**src/rtl/rr_mux_arbiter_pkg.sv**
```systemverilog
// +--------------------------------------------------------------------+
// | rr_arb_pkg: shared constants, FSM encodings and the round-robin    |
// | priority search used by the rr_mux_arbiter block.                  |
// | Rev 1.0                                                            |
// +--------------------------------------------------------------------+
`default_nettype none

package rr_arb_pkg;

   localparam int N_REQ        = 8;
   localparam int SEL_W        = 3;
   localparam int MAX_HOLD_DEF = 15;

   localparam logic [0:0] ST_IDLE  = 1'b0;
   localparam logic [0:0] ST_GRANT = 1'b1;

   // Returns {found, idx}: first set bit of req at or after start, wrapping.
   // Scanning downward lets the smallest offset from start overwrite last.
   function automatic logic [SEL_W:0] next_req(input logic [N_REQ-1:0] req,
                                                input logic [SEL_W-1:0] start);
      logic [SEL_W:0]   res;
      logic [SEL_W-1:0] idx;
      res = '0;
      for (int i = N_REQ - 1; i >= 0; i--) begin
         idx = start + SEL_W'(i);
         if (req[idx]) begin
            res = {1'b1, idx};
         end
      end
      return res;
   endfunction

endpackage

`default_nettype wire

```
**src/rtl/rr_mux_arbiter_if.sv**
```systemverilog
// +--------------------------------------------------------------------+
// | rr_mux_arbiter_if: request/grant/data bundle between requesters    |
// | (master) and the arbiter (slave).                                  |
// | Rev 1.0                                                            |
// +--------------------------------------------------------------------+
`default_nettype none

interface rr_mux_arbiter_if;
   import rr_arb_pkg::*;

   logic [N_REQ-1:0] req;
   logic [N_REQ-1:0] done;
   logic [N_REQ-1:0] data;
   logic [N_REQ-1:0] grant;
   logic [SEL_W-1:0] select;
   logic             valid;
   logic             out;

   modport master (
      output req, done, data,
      input  grant, select, valid, out
   );

   modport slave (
      input  req, done, data,
      output grant, select, valid, out
   );

endinterface

`default_nettype wire

```
**src/rtl/rr_mux_arbiter_mux8to1.sv**
```systemverilog
// +--------------------------------------------------------------------+
// | mux8to1: shared data mux, one bit per requester.                   |
// | Rev 1.0                                                            |
// +--------------------------------------------------------------------+
`default_nettype none

module mux8to1
   import rr_arb_pkg::*;
(
   input  logic [N_REQ-1:0] data_in,
   input  logic [SEL_W-1:0] select,
   output logic             mux_out
);

   assign mux_out = data_in[select];

endmodule

`default_nettype wire

```
**src/rtl/rr_mux_arbiter.sv**
```systemverilog
// +--------------------------------------------------------------------+
// | rr_mux_arbiter: round-robin owner of the 8:1 data mux with a       |
// | bounded hold time per grant.                                       |
// | Rev 1.0                                                            |
// +--------------------------------------------------------------------+
`default_nettype none

module rr_mux_arbiter
   import rr_arb_pkg::*;
#(
   parameter int MAX_HOLD = MAX_HOLD_DEF
) (
   input  logic            clk,
   input  logic            rst_n,
   rr_mux_arbiter_if.slave bus
);

   localparam int              HC_W      = (MAX_HOLD > 1) ? $clog2(MAX_HOLD) : 1;
   localparam logic [HC_W-1:0] HOLD_LAST = HC_W'(MAX_HOLD - 1);

   logic [0:0]       state;
   logic [0:0]       state_nxt;
   logic [SEL_W-1:0] ptr;
   logic [SEL_W-1:0] ptr_nxt;
   logic [SEL_W-1:0] sel_nxt;
   logic [SEL_W-1:0] sel_inc;
   logic [HC_W-1:0]  hold_cnt;
   logic [HC_W-1:0]  hold_nxt;
   logic [N_REQ-1:0] grant_nxt;
   logic [N_REQ-1:0] search_req;
   logic [SEL_W:0]   pick;
   logic             valid_nxt;
   logic             timeout;
   logic             by_done;
   logic             release_grant;
   logic             mux_out;

   mux8to1 u_mux (
      .data_in (bus.data),
      .select  (bus.select),
      .mux_out (mux_out)
   );

   assign bus.out = bus.valid & mux_out;

   always_ff @(posedge clk) begin
      if (!rst_n) begin
         state      <= ST_IDLE;
         ptr        <= '0;
         hold_cnt   <= '0;
         bus.select <= '0;
         bus.grant  <= '0;
         bus.valid  <= 1'b0;
      end else begin
         state      <= state_nxt;
         ptr        <= ptr_nxt;
         hold_cnt   <= hold_nxt;
         bus.select <= sel_nxt;
         bus.grant  <= grant_nxt;
         bus.valid  <= valid_nxt;
      end
   end

   always_comb begin
      timeout       = (hold_cnt == HOLD_LAST);
      by_done       = bus.done[bus.select];
      release_grant = by_done || !bus.req[bus.select] || timeout;
      sel_inc       = bus.select + SEL_W'(1);
      state_nxt     = state;
      ptr_nxt       = ptr;
      sel_nxt       = bus.select;
      hold_nxt      = hold_cnt;
      search_req    = bus.req;
      pick          = '0;

      case (state)
         ST_IDLE: begin
            hold_nxt = '0;
            sel_nxt  = '0;
            pick     = next_req(bus.req, ptr);
            if (pick[SEL_W]) begin
               state_nxt = ST_GRANT;
               sel_nxt   = pick[SEL_W-1:0];
            end
         end
         default: begin
            if (release_grant) begin
               // Searching from select+1 puts the old owner last, which is
               // exactly where a timed-out owner may still win.
               ptr_nxt  = sel_inc;
               hold_nxt = '0;
               if (by_done) begin
                  search_req[bus.select] = 1'b0;
               end
               pick = next_req(search_req, sel_inc);
               if (pick[SEL_W]) begin
                  sel_nxt = pick[SEL_W-1:0];
               end else begin
                  state_nxt = ST_IDLE;
                  sel_nxt   = '0;
               end
            end else if (hold_cnt != HOLD_LAST) begin
               hold_nxt = hold_cnt + HC_W'(1);
            end
         end
      endcase
   end

   always_comb begin
      valid_nxt = (state_nxt == ST_GRANT);
      grant_nxt = valid_nxt ? (N_REQ'(1) << sel_nxt) : '0;
   end

endmodule

`default_nettype wire

```
**src/flat_wrapper.sv**
```systemverilog
// flat-port wrapper written by rule: the top's interface ports become plain ports
module rr_mux_arbiter_flat import rr_arb_pkg::*;
#(
   parameter int MAX_HOLD = MAX_HOLD_DEF
)
  (clk, rst_n, bus_req, bus_done, bus_data, bus_grant, bus_select, bus_valid, bus_out);
  rr_mux_arbiter_if bus_i ();
  input  logic clk;
  input  logic rst_n;
  input wire logic [$bits(bus_i.req)-1:0] bus_req;
  input wire logic [$bits(bus_i.done)-1:0] bus_done;
  input wire logic [$bits(bus_i.data)-1:0] bus_data;
  output wire logic [$bits(bus_i.grant)-1:0] bus_grant;
  output wire logic [$bits(bus_i.select)-1:0] bus_select;
  output wire logic [$bits(bus_i.valid)-1:0] bus_valid;
  output wire logic [$bits(bus_i.out)-1:0] bus_out;
  assign bus_i.req = bus_req;
  assign bus_i.done = bus_done;
  assign bus_i.data = bus_data;
  assign bus_grant = bus_i.grant;
  assign bus_select = bus_i.select;
  assign bus_valid = bus_i.valid;
  assign bus_out = bus_i.out;
  rr_mux_arbiter #(.MAX_HOLD(MAX_HOLD)) u_core (.clk(clk), .rst_n(rst_n), .bus(bus_i));
endmodule
```
**config.mk**
```make
export PLATFORM = ihp-sg13g2
export DESIGN_NAME = rr_mux_arbiter_flat
export DESIGN_NICKNAME = d
export VERILOG_FILES = /design/src/rtl/rr_mux_arbiter_pkg.sv /design/src/rtl/rr_mux_arbiter_if.sv /design/src/rtl/rr_mux_arbiter_mux8to1.sv /design/src/rtl/rr_mux_arbiter.sv /design/src/flat_wrapper.sv
export SDC_FILE = /design/constraint.sdc
export NUM_CORES = 1
export LEC_CHECK = 0
export ABC_AREA = 1
export BUFFER_PORTS_ARGS = -buffer_cell sg13g2_buf_2
export CAP_MARGIN = 40
export CORE_AREA = 17 17 105 117
export DETAILED_ROUTE_END_ITERATION = 10
export DIE_AREA = 0 0 122 134
export PLACE_DENSITY_LB_ADDON = 0.12
export SLEW_MARGIN = 20
export SYNTH_ARGS = -nofsm -noshare
export SYNTH_HDL_FRONTEND = slang
export SYNTH_SLANG_ARGS = --single-unit
```
**constraint.sdc**
```tcl
create_clock -name clk -period 2 [get_ports clk]
set_input_delay 0.1 -clock clk [delete_from_list [all_inputs] [get_ports clk]]
set_output_delay 0.1 -clock clk [all_outputs]
set_load 0.02 [all_outputs]
```
**ihp-sg13g2_excerpts/config.mk**
```make
# Some lines of ihp-sg13g2/config.mk
# The design's config.mk overrides what is set with ?=.
export DONT_USE_CELLS += \
sg13g2_lgcp_1 \
sg13g2_sighold \
sg13g2_slgcp_1 \
sg13g2_dfrbp_2
export CORE_MARGIN ?= 17.5
export PLACE_DENSITY ?= 0.65
export MIN_ROUTING_LAYER    ?= Metal2
export MAX_ROUTING_LAYER    ?= Metal5
```
**ihp-sg13g2_excerpts/tech.lef**
```lef
# Some lines of ihp-sg13g2/lef/sg13g2_tech.lef
LAYER Metal2
  TYPE ROUTING ;
  DIRECTION VERTICAL ;
  PITCH 0.48 ;
  WIDTH 0.20 ;
END Metal2
LAYER Metal3
  TYPE ROUTING ;
  DIRECTION HORIZONTAL ;
  PITCH 0.42 ;
  WIDTH 0.20 ;
END Metal3
LAYER Metal4
  TYPE ROUTING ;
  DIRECTION VERTICAL ;
  PITCH 0.48 ;
  WIDTH 0.20 ;
END Metal4
LAYER Metal5
  TYPE ROUTING ;
  DIRECTION HORIZONTAL ;
  PITCH 0.42 ;
  WIDTH 0.20 ;
END Metal5
# Some lines of ihp-sg13g2/lef/sg13g2_stdcell.lef
SITE CoreSite
  CLASS CORE ;
  SIZE 0.48 BY 3.78 ;
END CoreSite
```
**ihp-sg13g2_excerpts/setRC.tcl**
```tcl
# Some lines of ihp-sg13g2/setRC.tcl
# kohm/um and pF/um, for estimates until the routed wires are extracted.
set_layer_rc -layer Metal2 -resistance 2.53519E-03 -capacitance 1.69121E-04
set_layer_rc -layer Metal3 -resistance 1.54329E-03 -capacitance 1.82832E-04
set_layer_rc -layer Metal4 -resistance 6.31424E-04 -capacitance 1.66454E-04
set_layer_rc -layer Metal5 -resistance 6.84051E-04 -capacitance 8.57431E-05
set_wire_rc -signal -resistance 2.07259E-03 -capacitance 1.73072E-04
set_wire_rc -clock -resistance 2.48603E-03 -capacitance 1.44812E-04
```
**ihp-sg13g2_excerpts/cells.lib**
```liberty
/* An excerpt, not the whole library; the values are those that the flow read. It holds, for a
   selection of cell families, the type with the most instances after synthesis of run 1. Some cells
   of the worst setup path after synthesis of run 1 are included. Delay tables are given for some
   arcs of that path, cut to the rows and columns near its slews and loads. Further tables are
   examples, with their first few index points only. Everything else is left out. */
/* ihp-sg13g2/lib/sg13g2_stdcell_typ_1p20V_25C.lib */
library (sg13g2_stdcell_typ_1p20V_25C) {
  delay_model : table_lookup;
  capacitive_load_unit (1,pf);
  leakage_power_unit : "1pW";
  time_unit : "1ns";
  voltage_unit : "1V";
  nom_temperature : 25;
  nom_voltage : 1.2;
  operating_conditions (sg13g2_stdcell_typ_1p20V_25C) {
    process : 1;
    temperature : 25;
    voltage : 1.2;
  }
  power_lut_template (POWER_7x7ds1) {
    variable_1 : input_transition_time;
    variable_2 : total_output_net_capacitance;
  }
  lu_table_template (TIMING_DELAY_7x7ds1) {
    variable_1 : input_net_transition;
    variable_2 : total_output_net_capacitance;
  }
  cell (sg13g2_buf_8) {
    area : 23.5872;
    pin (X) {
      direction : "output";
      function : "A";
      timing () {
        related_pin : "A";
        timing_sense : positive_unate;
        timing_type : combinational;
        cell_rise (TIMING_DELAY_7x7ds1) {
          index_1 ("0.174, 0.3294, 0.6408");
          index_2 ("0.001, 0.1872, 0.312");
          values ( \
            "0.118276, 0.194256, 0.23788", \
            "0.153844, 0.234287, 0.277558", \
            "0.202884, 0.292883, 0.335451" \
          );
        }
      }
    }
    pin (A) {
      direction : "input";
      capacitance : 0.00856578;
    }
  }
  cell (sg13g2_dfrbpq_1) {
    area : 48.9888;
    pin (Q) {
      direction : "output";
      function : "IQ";
      timing () {
        related_pin : "CLK";
        timing_sense : non_unate;
        timing_type : rising_edge;
        cell_rise (TIMING_DELAY_7x7ds1) {
          index_1 ("0.0186, 0.0966");
          index_2 ("0.001, 0.0234, 0.039, 0.0648");
          values ( \
            "0.156312, 0.221556, 0.264872, 0.336742", \
            "0.193883, 0.259702, 0.303134, 0.374646" \
          );
        }
      }
    }
    pin (CLK) {
      direction : "input";
      capacitance : 0.00276968;
    }
    pin (D) {
      direction : "input";
      capacitance : 0.00141962;
    }
    pin (RESET_B) {
      direction : "input";
      capacitance : 0.00508666;
    }
    ff (IQ,IQN) {
      clear : "RESET_B'";
      clocked_on : "CLK";
      next_state : "D";
    }
  }
  cell (sg13g2_inv_1) {
    area : 5.4432;
    cell_leakage_power : 63.0032;
    pin (Y) {
      direction : "output";
      function : "!(A)";
      timing () {
        related_pin : "A";
        timing_sense : negative_unate;
        timing_type : combinational;
        cell_rise (TIMING_DELAY_7x7ds1) {
          index_1 ("0.0186, 0.0966");
          index_2 ("0.001, 0.0234, 0.039");
          values ( \
            "0.0205647, 0.0848969, 0.128137", \
            "0.0398334, 0.127379, 0.172342" \
          );
        }
      }
    }
    pin (A) {
      direction : "input";
      capacitance : 0.00286745;
    }
  }
  cell (sg13g2_nand2_1) {
    area : 7.2576;
    cell_leakage_power : 81.2456;
    pin (Y) {
      direction : "output";
      function : "!(A*B)";
      internal_power () {
        related_pin : "B";
        rise_power (POWER_7x7ds1) {
          index_1 ("0.0186, 0.0966");
          index_2 ("0.001, 0.0234, 0.039");
          values ( \
            "0.00191815, 0.00206323, 0.00203896", \
            "0.00176814, 0.00192937, 0.00193448" \
          );
        }
      }
    }
    pin (A) {
      direction : "input";
      capacitance : 0.00288593;
    }
    pin (B) {
      direction : "input";
      capacitance : 0.00297812;
    }
  }
  cell (sg13g2_nand2_2) {
    area : 10.8864;
    pin (Y) {
      direction : "output";
      function : "!(A*B)";
      timing () {
        related_pin : "A";
        timing_sense : negative_unate;
        timing_type : combinational;
        cell_rise (TIMING_DELAY_7x7ds1) {
          index_1 ("0.0186, 0.0966");
          index_2 ("0.001, 0.0468");
          values ( \
            "0.0204448, 0.0866931", \
            "0.0389719, 0.129352" \
          );
        }
      }
    }
    pin (A) {
      direction : "input";
      capacitance : 0.00559162;
    }
    pin (B) {
      direction : "input";
      capacitance : 0.00571313;
    }
  }
  cell (sg13g2_nor2_1) {
    area : 7.2576;
    cell_leakage_power : 82.9235;
    pin (Y) {
      direction : "output";
      function : "!(A+B)";
      internal_power () {
        related_pin : "B";
        rise_power (POWER_7x7ds1) {
          index_1 ("0.0186, 0.0966");
          index_2 ("0.001, 0.0234, 0.039");
          values ( \
            "0.00214703, 0.00254861, 0.00255102", \
            "0.00206685, 0.00230515, 0.00233929" \
          );
        }
      }
    }
    pin (A) {
      direction : "input";
      capacitance : 0.00304068;
    }
    pin (B) {
      direction : "input";
      capacitance : 0.00291906;
    }
  }
  cell (sg13g2_nor2_2) {
    area : 10.8864;
    pin (Y) {
      direction : "output";
      function : "!(A+B)";
      timing () {
        related_pin : "A";
        timing_sense : negative_unate;
        timing_type : combinational;
        cell_fall (TIMING_DELAY_7x7ds1) {
          index_1 ("0.0186, 0.0966, 0.174");
          index_2 ("0.001, 0.0234, 0.039");
          values ( \
            "0.0236448, 0.0508169, 0.0683908", \
            "0.0488899, 0.091966, 0.11369", \
            "0.0630889, 0.119788, 0.147083" \
          );
        }
      }
    }
    pin (A) {
      direction : "input";
      capacitance : 0.00580332;
    }
    pin (B) {
      direction : "input";
      capacitance : 0.00560432;
    }
  }
}
```
# Word level (Yosys, flattened, before mapping)
# Cells that the tools add are included.
# op_classes
n_addsub	16
n_lt_le_gt_ge	18
eq_ne	2
shifts	1
muxes	70
n_bitwise	5
reduce_logical	7
# op_table
op	n
2-to-1 mux 4 bit	19
less-than comparator 3 x 4 -> 1 bit (second input constant)	17
binary-select mux 1 bit (select 3 bit)	19
adder 3 bit (second input constant)	8
2-to-1 mux 1 bit	24
2-to-1 mux 8 bit	3
adder 3 x 2 -> 3 bit (second input constant)	4
2-to-1 mux 3 bit	4
adder 3 x 1 -> 3 bit (second input constant)	3
bitwise AND 8 bit	1
inverter 8 bit	1
left shift 1 x 3 -> 8 bit (first input constant)	1
adder 4 x 1 -> 4 bit (second input constant)	1
== test 4 bit (second input constant)	1
inequality test 4 bit (second input constant)	1
AND reduction 2 bit	2
demux 1 bit (select 3 bit)	1
greater-or-equal comparator 3 x 1 -> 1 bit (second input constant)	1
OR reduction 3 bit	1
logical OR 1 bit	2
inverter 1 bit	2
bitwise AND 1 bit	1
logical AND 1 bit	1
logical NOT 1 bit	1
# word_totals
register_bits	19
in_bits	26
output_inout_bits	13

# Depth between registers and ports, before layout
# Gate-level depths: netlist of run 1.
# logic_depth
word_depth	25
mapped_depth	24
ltp_nobuf	23

# Cells and area by module
# From an unflattened synthesis of run 1, not the netlist that was laid out.
# hier_totals
hier_cells	460
hier_area_um2	4639.4
# by_module_without_submodules
module	n_inst	cells_each	area_per_inst_um2	seq_area_each_um2
rr_mux_arbiter	1	434	4432.5	930.8
mux8to1	1	26	206.8	0.0

# Worst setup path after synthesis of run 1
# No wires, ideal clock.
# synth_timing
path_kind	reg2reg
from	register u_core.bus.select[0] (netlist name)
to	register u_core.bus.grant[5] (netlist name)
setup_ns	0.121
arrival_ns	1.504
slack_ns	0.376
stages_incl_launch_ff	22
path_buffers	2
synth_period_minus_slack_ns	1.624
cell_sequence	dfrbpq_1 -> buf_16 -> xnor2_1 -> buf_8 -> nand3_1 -> nand2_2 -> nor2_2 -> inv_1 -> nand4_1 -> nand2_1 -> nand2_1 -> nand2_1 -> nand2_2 -> nand2_2 -> nand2_2 -> nand2_2 -> nand2_2 -> nand2_2 -> nand2_2 -> nand2_2 -> nand2_2 -> nor2_1
# synth_via
elab_chain_len	25
word_cells_on_any_way	59
classes_between	add/sub (8); order compare (2); shift (1); mux (41); bitwise (2); reduce/logical (5)
# synth_rtl
element	line_no	text
less-than comparator 3 x 4 -> 1 bit (not written as such) or greater-or-equal comparator 3 x 1 -> 1 bit (tied branches)	rr_mux_arbiter.sv:93	search_req[bus.select] = 1'b0;
logical AND 1 bit (not written as such)	rr_mux_arbiter.sv:93	
2-to-1 mux 1 bit (not written as such)	rr_mux_arbiter.sv:93	
demux 1 bit (select 3 bit)	rr_mux_arbiter.sv:93	
inverter 8 bit (no source line)	n/a	
bitwise AND 8 bit (no source line)	n/a	
2-to-1 mux 8 bit	rr_mux_arbiter.sv:92	if (by_done) begin
2-to-1 mux 8 bit	rr_mux_arbiter.sv:87	if (release_grant) begin
[... 2 more ...]	n/a	
2-to-1 mux 1 bit (not written as such)	rr_mux_arbiter_pkg.sv:26	if (req[idx]) begin
2-to-1 mux 4 bit (8 in a row)	rr_mux_arbiter_pkg.sv:26	
2-to-1 mux 4 bit	rr_mux_arbiter.sv:87	
2-to-1 mux 4 bit	rr_mux_arbiter.sv:76	case (state)
2-to-1 mux 3 bit or 2-to-1 mux 1 bit (tied branches)	rr_mux_arbiter.sv:96	if (pick[SEL_W]) begin
2-to-1 mux 3 bit or 2-to-1 mux 1 bit (tied branches)	rr_mux_arbiter.sv:87	
2-to-1 mux 3 bit or 2-to-1 mux 1 bit (tied branches)	rr_mux_arbiter.sv:76	
left shift 1 x 3 -> 8 bit or AND reduction 2 bit (tied branches)	n/a	
# Several ways; a longest one is shown, not always the timed one. The select of a mux whose other input is x is not followed.
# A chain may end at the register's enable or synchronous reset.

# Final worst setup path of run 1
# layout_timing
from	register u_core.bus.select[0] (netlist name)
to	register u_core.bus.grant[6] (netlist name)
# layout_via
elab_chain_len	25
word_cells_on_any_way	59
classes_between	add/sub (8); order compare (2); shift (1); mux (41); bitwise (2); reduce/logical (5)
# layout_rtl
element	line_no
less-than comparator 3 x 4 -> 1 bit (not written as such) or greater-or-equal comparator 3 x 1 -> 1 bit (tied branches)	rr_mux_arbiter.sv:93
logical AND 1 bit (not written as such)	rr_mux_arbiter.sv:93
2-to-1 mux 1 bit (not written as such)	rr_mux_arbiter.sv:93
demux 1 bit (select 3 bit)	rr_mux_arbiter.sv:93
inverter 8 bit (no source line)	n/a
bitwise AND 8 bit (no source line)	n/a
2-to-1 mux 8 bit	rr_mux_arbiter.sv:92
2-to-1 mux 8 bit	rr_mux_arbiter.sv:87
[... 2 more ...]	n/a
2-to-1 mux 1 bit (not written as such)	rr_mux_arbiter_pkg.sv:26
2-to-1 mux 4 bit (8 in a row)	rr_mux_arbiter_pkg.sv:26
2-to-1 mux 4 bit	rr_mux_arbiter.sv:87
2-to-1 mux 4 bit	rr_mux_arbiter.sv:76
2-to-1 mux 3 bit or 2-to-1 mux 1 bit (tied branches)	rr_mux_arbiter.sv:96
2-to-1 mux 3 bit or 2-to-1 mux 1 bit (tied branches)	rr_mux_arbiter.sv:87
2-to-1 mux 3 bit or 2-to-1 mux 1 bit (tied branches)	rr_mux_arbiter.sv:76
left shift 1 x 3 -> 8 bit or AND reduction 2 bit (tied branches)	n/a
# Several ways; a longest one is shown, not always the timed one. The select of a mux whose other input is x is not followed.

# Use of the excerpt's cells after synthesis of run 1
# synth_cell_usage
lib_cell	n	total_area_um2
nand2_1	86	624.2
nor2_1	59	428.2
inv_1	45	244.9
nand2_2	34	370.1
dfrbpq_1	19	930.8
nor2_2	12	130.6
buf_8	7	165.1
types not in the excerpt (22)	143	1513.2
all cells	405	4407.1

# Slew, load and delay along the worst setup path after synthesis of run 1
# No wires, ideal clock.
# synth_path_start
path_kind	reg2reg
launch_clock_arrival_ns	0.0000
# synth_path_arcs
lib_cell	arc	edge_in_out	input_slew_ns	load_pF	cell_delay_ns
dfrbpq_1	CLK to Q	rise to rise	0.0000	0.0373	0.2511
buf_16	A to X	rise to rise	0.1589	0.0490	0.1231
xnor2_1	B to Y	rise to rise	0.0325	0.0175	0.1511
buf_8	A to X	rise to rise	0.1810	0.0310	0.1322
nand3_1	A to Y	rise to fall	0.0362	0.0055	0.0776
nand2_2	A to Y	fall to rise	0.0722	0.0080	0.0459
nor2_2	A to Y	rise to fall	0.0367	0.0119	0.0446
inv_1	A to Y	fall to rise	0.0327	0.0031	0.0305
nand4_1	B to Y	rise to fall	0.0238	0.0028	0.0876
nand2_1	A to Y	fall to rise	0.0743	0.0031	0.0452
nand2_1	B to Y	rise to fall	0.0345	0.0028	0.0480
nand2_1	A to Y	fall to rise	0.0370	0.0057	0.0422
nand2_2	A to Y	rise to fall	0.0414	0.0055	0.0444
nand2_2	A to Y	fall to rise	0.0353	0.0057	0.0317
nand2_2	A to Y	rise to fall	0.0288	0.0055	0.0406
nand2_2	A to Y	fall to rise	0.0343	0.0057	0.0314
nand2_2	A to Y	rise to fall	0.0333	0.0055	0.0420
nand2_2	A to Y	fall to rise	0.0410	0.0057	0.0332
nand2_2	A to Y	rise to fall	0.0270	0.0083	0.0465
nand2_2	A to Y	fall to rise	0.0457	0.0057	0.0345
nand2_2	A to Y	rise to fall	0.0348	0.0149	0.0639
nor2_1	A to Y	fall to rise	0.0581	0.0014	0.0564
# synth_path_end
arrival_ns	1.5037
required_ns	1.8792
slack_ns	0.3755

==> results of run 1 <==
## kinds of logic (layout without fill, tap and decap cells)
group / count (synthesis) / count (layout) / share of synthesized area [%]
buffers and inverters: 64 / 121 / 14.2
AOI/OAI and AO/OA: 68 / 68 / 15.0
xor gates and xnor gates: 4 / 4 / 1.32
and+or+nand+nor: 249 / 249 / 48.2
other: 1 / 19 / 0.165
DFF: 19 / 19 / 21.1
## cell type report
class	count	area [sq um]	area share [%]
Clock buffer	5	72.6	1.50
Clock inverter	1	5.44	0.112
Inverter	53	310	6.39
Multi-Input combinational cell	321	2850	58.8
Sequential cell	19	938	19.3
Tie cell	19	138	2.84
Timing Repair Buffer	62	535	11.0
## sequential cells by signal, indices dropped and copies added (netlist names)
| name | cells |
|---|---|
| u_core.bus.grant | 8 |
| u_core.bus.select | 3 |
| u_core.hold_cnt | 4 |
| u_core.ptr | 3 |
| u_core.bus.valid | 1 |
## report_power, final
| part | total [W] | internal, W | switching [W] |
|---|---|---|---|
| clock | 0.000179 | 0.0000933 | 0.0000860 |
| combinational | 0.00228 | 0.000813 | 0.00147 |
| sequential | 0.000720 | 0.000657 | 0.0000627 |
## Yosys cell counts (all sizes together)
cell and n:
inv 53, nor3 6, nor4 2, nor2 71
a21oi 34, nand3b 2, nand3 24, a21o 1
xnor2 4, nand2b 11, a22oi 1, tiehi 1
nand4 2, nor2b 7, nand2 120, and2 4
buf 11, o21ai 32, dfrbpq 19
## placed cells by master (no fill, tap or decap), types with 15 or more instances in the layout
cell / count
nand2_1: 86
nor2_1: 59
inv_1: 46
buf_2: 43
nand2_2: 34
o21ai_1: 32
a21oi_1: 26
nand3_1: 24
tiehi: 19
buf_1: 18
dfrbpq_1: 15
## layer usage
metal | up-vias | wire [um] | share of wire [%] | global-route usage, %
Metal5 | - | 0 | 0 | 0
Metal4 | 0 | 460 | 5.2 | 0
Metal3 | 70 | 3290 | 37 | 10.6
Metal2 | 1106 | 5170 | 58 | 21.1
Metal1 | 1418 | - | - | -
## repair_timing
action,4_1_cts,5_1_grt
setup buffers,0,3
setup endpoints to repair,0,11
resized for setup,0,9
hold endpoints to repair,0,0
## worst min path at each step
stage                       startpoint                 end  slack, ps  depth (start not counted)
global route                     rst_n       u_core.ptr[2]        100                          3
detailed placement  u_core.hold_cnt[0]  u_core.hold_cnt[0]        280                          1
finish                           rst_n       u_core.ptr[1]        110                          3
CTS                              rst_n       u_core.ptr[1]        110                          3
floorplan                        rst_n       u_core.ptr[0]        190                          2
global placement    u_core.hold_cnt[0]  u_core.hold_cnt[0]        270                          1
## worst max-delay path: stages, from the launching register on
cell and delay (ps):
dfrbpq_2 240, buf_2 120, nor2_2 90, nand2_1 90, nor2b_2 80, nor2b_1 40, nand2_1 40, nand3_1 70
nand2_1 80, inv_1 70, nand2_1 60, nand2_1 90, nand2_1 60, nand3_1 80, nand2_1 50, nand2_1 50
nand2_1 40, nand2_1 70, a21oi_2 110, nand2_2 70, nor2_1 50
## metrics by stage
step | utilization, % | instances | instance area, sq um | hold WS [ps]
after global routing | 58.8 | 480 | 4850 | 104
after global placement | 57.3 | 471 | 4730 | 274
after detailed placement | 57.3 | 471 | 4730 | 277
final | 58.8 | 480 | 4850 | 110
after CTS | 58.2 | 477 | 4810 | 105
after floorplan | - | 423 | 4540 | 187
==> key figures, run 1 <==
Synthesis
  • Flops & latches, synth: 19
  • Seq/Total Area, Yosys: 21.1%
  • Netlist Area Pre-Place: 4410 sq um
  • Mapped Avg Cell Area: 10.9 sq um
  • Share of the synthesized area in the top cell type: 21.1%
  • Yosys warns: 1
  • Leading area contributor after synthesis: dfrbpq_1
  • Cell variety after synth: 29
  • Post-synthesis instance total: 405
  • Synth area leaders: dfrbpq_1, nand2_1, nor2_1, nand2_2, o21ai_1

Layout
  • Ant diodes: 0
  • Synthesis-to-layout area growth: 10.1%
  • Filler Cells Inserted: 530
  • Final Net Count: 507
  • Share of post-route cells with drive strength above 1: 25.4%

Die
  • Die H: 134 um
  • Die width: 122 um
  • Initial Util: 53.4%
  • Row Count: 25
  • Die area: 16300 sq um
  • # Taps: 0
  • # IOs: 39
  • Core area: 8260 sq um

Detailed routing
  • Number of vias in the routed layout: 2594
  • DRC viols: 0
  • Initial DRC count: 173
  • Routed WL: 8920 um
  • First-pass detailed-route iteration total: 4
  • ANT nets after route: 0
  • Wire length per cell: 18.6 um
  • Vias/cell: 5.40

Power and ir drop
  • Total power: 0.00318 W
  • VDD IR max: 11200 uV
  • Leak: 226 nW
  • Power density over the cells: 656 nW/um^2

Timing
  • Pins over their fanout limit: 0
  • Fmax: 556 MHz
  • Fin crit share: 90.0%
  • Clock Skew: 4.87 ps
  • Slew @ Worst Pin: 242 ps
  • Fin crit period: 1800 ps
  • Final Hold Viols: 0
  • Total Neg Setup Slack: 0 ps
  • Worst setup margin: 200 ps
  • RSZ-0062 raised after global routing: false
  • Count of final max-slew check failures: 0
  • Final setup fails: 0
  • Slew headroom: 90.4%

Critical path
  • R2R Path Start: u_core.bus.select[0]
  • FF-to-FF End: u_core.bus.grant[6]
  • CP endpoint kind: flop
  • Critical path class: reg2reg
  • CP endpoint: u_core.bus.grant[6]
  • Reg2Reg Depth: 20
  • Flop2flop setup slack: 200 ps
  • Crit path max fanout: 8
  • Critical Path Source: u_core.bus.select[0]
  • CP Data Arrival Time: 1860 ps
  • CP required: 2060 ps
  • Crit path launch type: flop

Clocking
  • CTS buffer count: 5
  • Bufs on Longest Clock Path: 2
  • Clk sink count: 19
  • TritonCTS clock tree: done
  • Clock slew at reported path FFs: 40 ps
  • CTS root buffer: buf_4
  • Htree depth: 2
  • Hold_buf cts: 0
  • Clk Latency, worst-skew pair: 190 ps

Outcome
  • Status: complete, no violations

Place
  • Number of port buffers: 38
  • Routability cong.: 0.470
  • Dpl ws: 112 ps
  • Detailed placement HPWL: 7570 um

GRT
  • First-pass GRT wire length: 14400 um
  • Grt ovf: 0
  • Vias in the first global route: 2508
  • Initial antenna violation count: 0
  • Gr usage total: 7.66%
  • Largest net degree at the start of global routing: 9

Worst hold path
  • HP Class: in2reg

Flow run
  • Max Cap Viol: 0
Power figures use the tool's default switching activity.
==> run 2, diff against run 1 <==
REMOVE_ABC_BUFFERS = 1   (was not set)
==> run 2 against run 1 <==
  * Flip-flop and latch count unchanged
  * Register-to-register slack got worse by 20 ps
  * Combinational power about the same
  * First-iteration DRC count down 33%
  * Core utilization about the same
  * Critical path type unchanged
  * Critical endpoint is now u_core.bus.grant[7]
  * Worst hold slack is essentially flat
  * Final cell count down 0.42%
==> key figures, run 2 (synthesis results as in run 1) <==
Outcome
  • Status: complete, no violations

Critical path
  • Crit path launch type: flop
  • Cell repeated most along the worst path: nor2_1
  • Max stage delay on crit path: 260 ps (+20 ps)
  • CP max-delay cell: dfrbpq_2
  • Crit path max fanout: 8 (unchanged)
  • Crit-path cells: buf_8 -> buf_1 -> nand2_1 -> o21ai_1 -> inv_1 -> o21ai_1 -> nor2_1 -> nor2_2 -> o21ai_1 -> nor2_1 -> inv_1 -> nor2_1 -> nand2b_2 -> inv_1 -> nand2_2 -> nand2_2 -> nor2_1
  • CP Data Arrival Time: 1890 ps (+30 ps)
  • CP required: 2070 ps (about the same)
  • Critical path class: reg2reg
  • CP endpoint kind: flop

GRT
  • Initial antenna violation count: 0 (unchanged)
  • Gr usage total: 7.45% (-0.21 points)
  • Vias in the first global route: 2527 (+0.76%)
  • First-pass GRT wire length: 14100 um (-2.4%)
  • Metal4 Resource Use GR: 0.113% (+0.11 points)
  • Grt ovf: 0 (unchanged)
  • Largest net degree at the start of global routing: 9 (unchanged)
  • GR Layer Usage Metal3: 10.8% (+0.16 points)
  • Metal2 GRT Util: 19.8% (-1.2 points)
  • Gr busiest metal: Metal2

Place
  • Routability cong.: 0.471 (+0.23%)
  • Number of port buffers: 38 (unchanged)
  • Placed cell count: 469 (-0.42%)
  • Detailed placement HPWL: 7240 um (-4.4%)

Timing
  • Pins over their fanout limit: 0 (unchanged)
  • Total Neg Setup Slack: 0 ps (unchanged)
  • Fin crit share: 90.8% (+0.82 points)
  • Count of final max-slew check failures: 0 (unchanged)
  • Final Hold Viols: 0 (unchanged)
  • Fmax: 551 MHz (-0.90%)
  • Clock Skew: 4.30 ps (-0.571 ps)
  • Slew headroom: 91.0% (+0.68 points)
  • Fin crit period: 1820 ps (+16.4 ps)
  • Final setup fails: 0 (unchanged)
  • RSZ-0062 raised after global routing: false
  • Slew @ Worst Pin: 224 ps (-17.1 ps)

Die
  • # IOs: 39 (unchanged)
  • Die H: 134 um (unchanged)
  • Row Count: 25 (unchanged)
  • Core area: 8260 sq um (unchanged)
  • # Taps: 0 (unchanged)
  • Initial Util: 53.4% (unchanged)
  • Die width: 122 um (unchanged)
  • Die area: 16300 sq um (unchanged)

Detailed routing
  • Routed WL: 8670 um (-2.8%)
  • First-pass detailed-route iteration total: 4 (unchanged)
  • Initial DRC count: 116 (-33%)
  • Wire length per cell: 18.1 um (-2.4%)
  • DRC viols: 0 (unchanged)
  • Vias/cell: 5.44 (+0.57%)
  • ANT nets after route: 0 (unchanged)
  • Number of vias in the routed layout: 2598 (+0.15%)

Clocking
  • Htree depth: 2 (unchanged)
  • TritonCTS clock tree: done
  • CTS root buffer: buf_4
  • Clock slew at reported path FFs: 40 ps (about the same)
  • Clk Latency, worst-skew pair: 190 ps (about the same)
  • Bufs on Longest Clock Path: 2 (unchanged)
  • CTS buffer count: 5 (unchanged)
  • Clk sink count: 19 (unchanged)
  • Hold_buf cts: 0 (unchanged)

Layout
  • Reg area: 936 sq um (-0.19%)
  • Finished Layout Cells: 478 (-0.42%)
  • Share of post-route cells with drive strength above 1: 25.1% (-0.31 points)
  • Commonest non-fill, non-tap cell in the layout: nand2_1
  • Biggest registers after layout: u_core.bus.grant: 8 flops, u_core.hold_cnt: 4 flops
  • Final Net Count: 505 (-0.39%)
  • Synthesis-to-layout area growth: 10.1% (about the same)
  • Area of the multi-input gates: 2840 sq um (-0.32%)
  • Largest Register: u_core.bus.grant
  • Most frequent cells in the layout: nand2_1, nor2_1, inv_1
  • Final Core Density: 58.8% (about the same)
  • Max reg flops: 8 (unchanged)
  • Ant diodes: 0 (unchanged)
  • Filler Cells Inserted: 538 (+1.5%)

Power and ir drop
  • Total power: 0.00319 W (+0.20%)
  • Power density over the cells: 657 nW/um^2 (+0.16%)
  • VDD IR max: 8070 uV (-28%)
  • Leak: 224 nW (-1.0%)

Flow run
  • Max Cap Viol: 0 (unchanged)

Worst hold path
  • HP Class: in2reg
## run 2: changes by cell type in the layout (fill, tap and decap cells not counted), sizes merged
cell  previous run  this run
buf             67        65
## run 2: final cells by class
type | instances | share of cell area, %
Clock buffer | 5 | 1.50
Sequential cell | 19 | 19.3
Multi-Input combinational cell | 321 | 58.6
Clock inverter | 1 | 0.112
Inverter | 53 | 6.39
Timing Repair Buffer | 60 | 11.3
Tie cell | 19 | 2.84
## run 2: critical path, delay by kind of cell (launching register included)
| kind | cells | cell delay (ps) |
|---|---|---|
| AND/OR/NAND/NOR | 9 | 710 |
| flip-flops | 1 | 260 |
| AO/OA/AOI/OAI | 3 | 300 |
| buffers and inverters | 5 | 440 |
## run 2: path summary, 6_finish.rpt
path	start	to	slack (ps)	cells after the start
worst max register to register	u_core.bus.select[0]	u_core.bus.grant[7]	180	17
worst min register to register	u_core.hold_cnt[0]	u_core.hold_cnt[0]	290	1
worst max-delay path	u_core.bus.select[0]	u_core.bus.grant[7]	180	17
worst min-delay path	rst_n	u_core.ptr[1]	110	3
## run 2: repair_timing
| item | 4_1_cts | 5_1_grt |
|---|---|---|
| resized for setup | 0 | 8 |
| setup buffers | 0 | 3 |
| endpoints found under the setup margin | 0 | 11 |
## run 2: report_power, final
group          switching [W]  internal [W]
combinational        0.00147      0.000826
sequential         0.0000572      0.000656
clock              0.0000879     0.0000933
total                0.00161       0.00158
## run 2: metal layers
metal   wire length, um  part of all wire (%)
Metal2             5050                    58
Metal3             3390                    39
Metal4              235                   2.7
Metal5                0                     0
## run 2: stage by stage
step	setup WS (ps)	hold slack, ps	cell area (sq um)
floorplan	-65.5	187	4220
global placement	73.0	276	4720
detailed placement	63.4	282	4720
CTS	28.3	104	4790
global route	8.74	107	4850
finish	184	110	4850
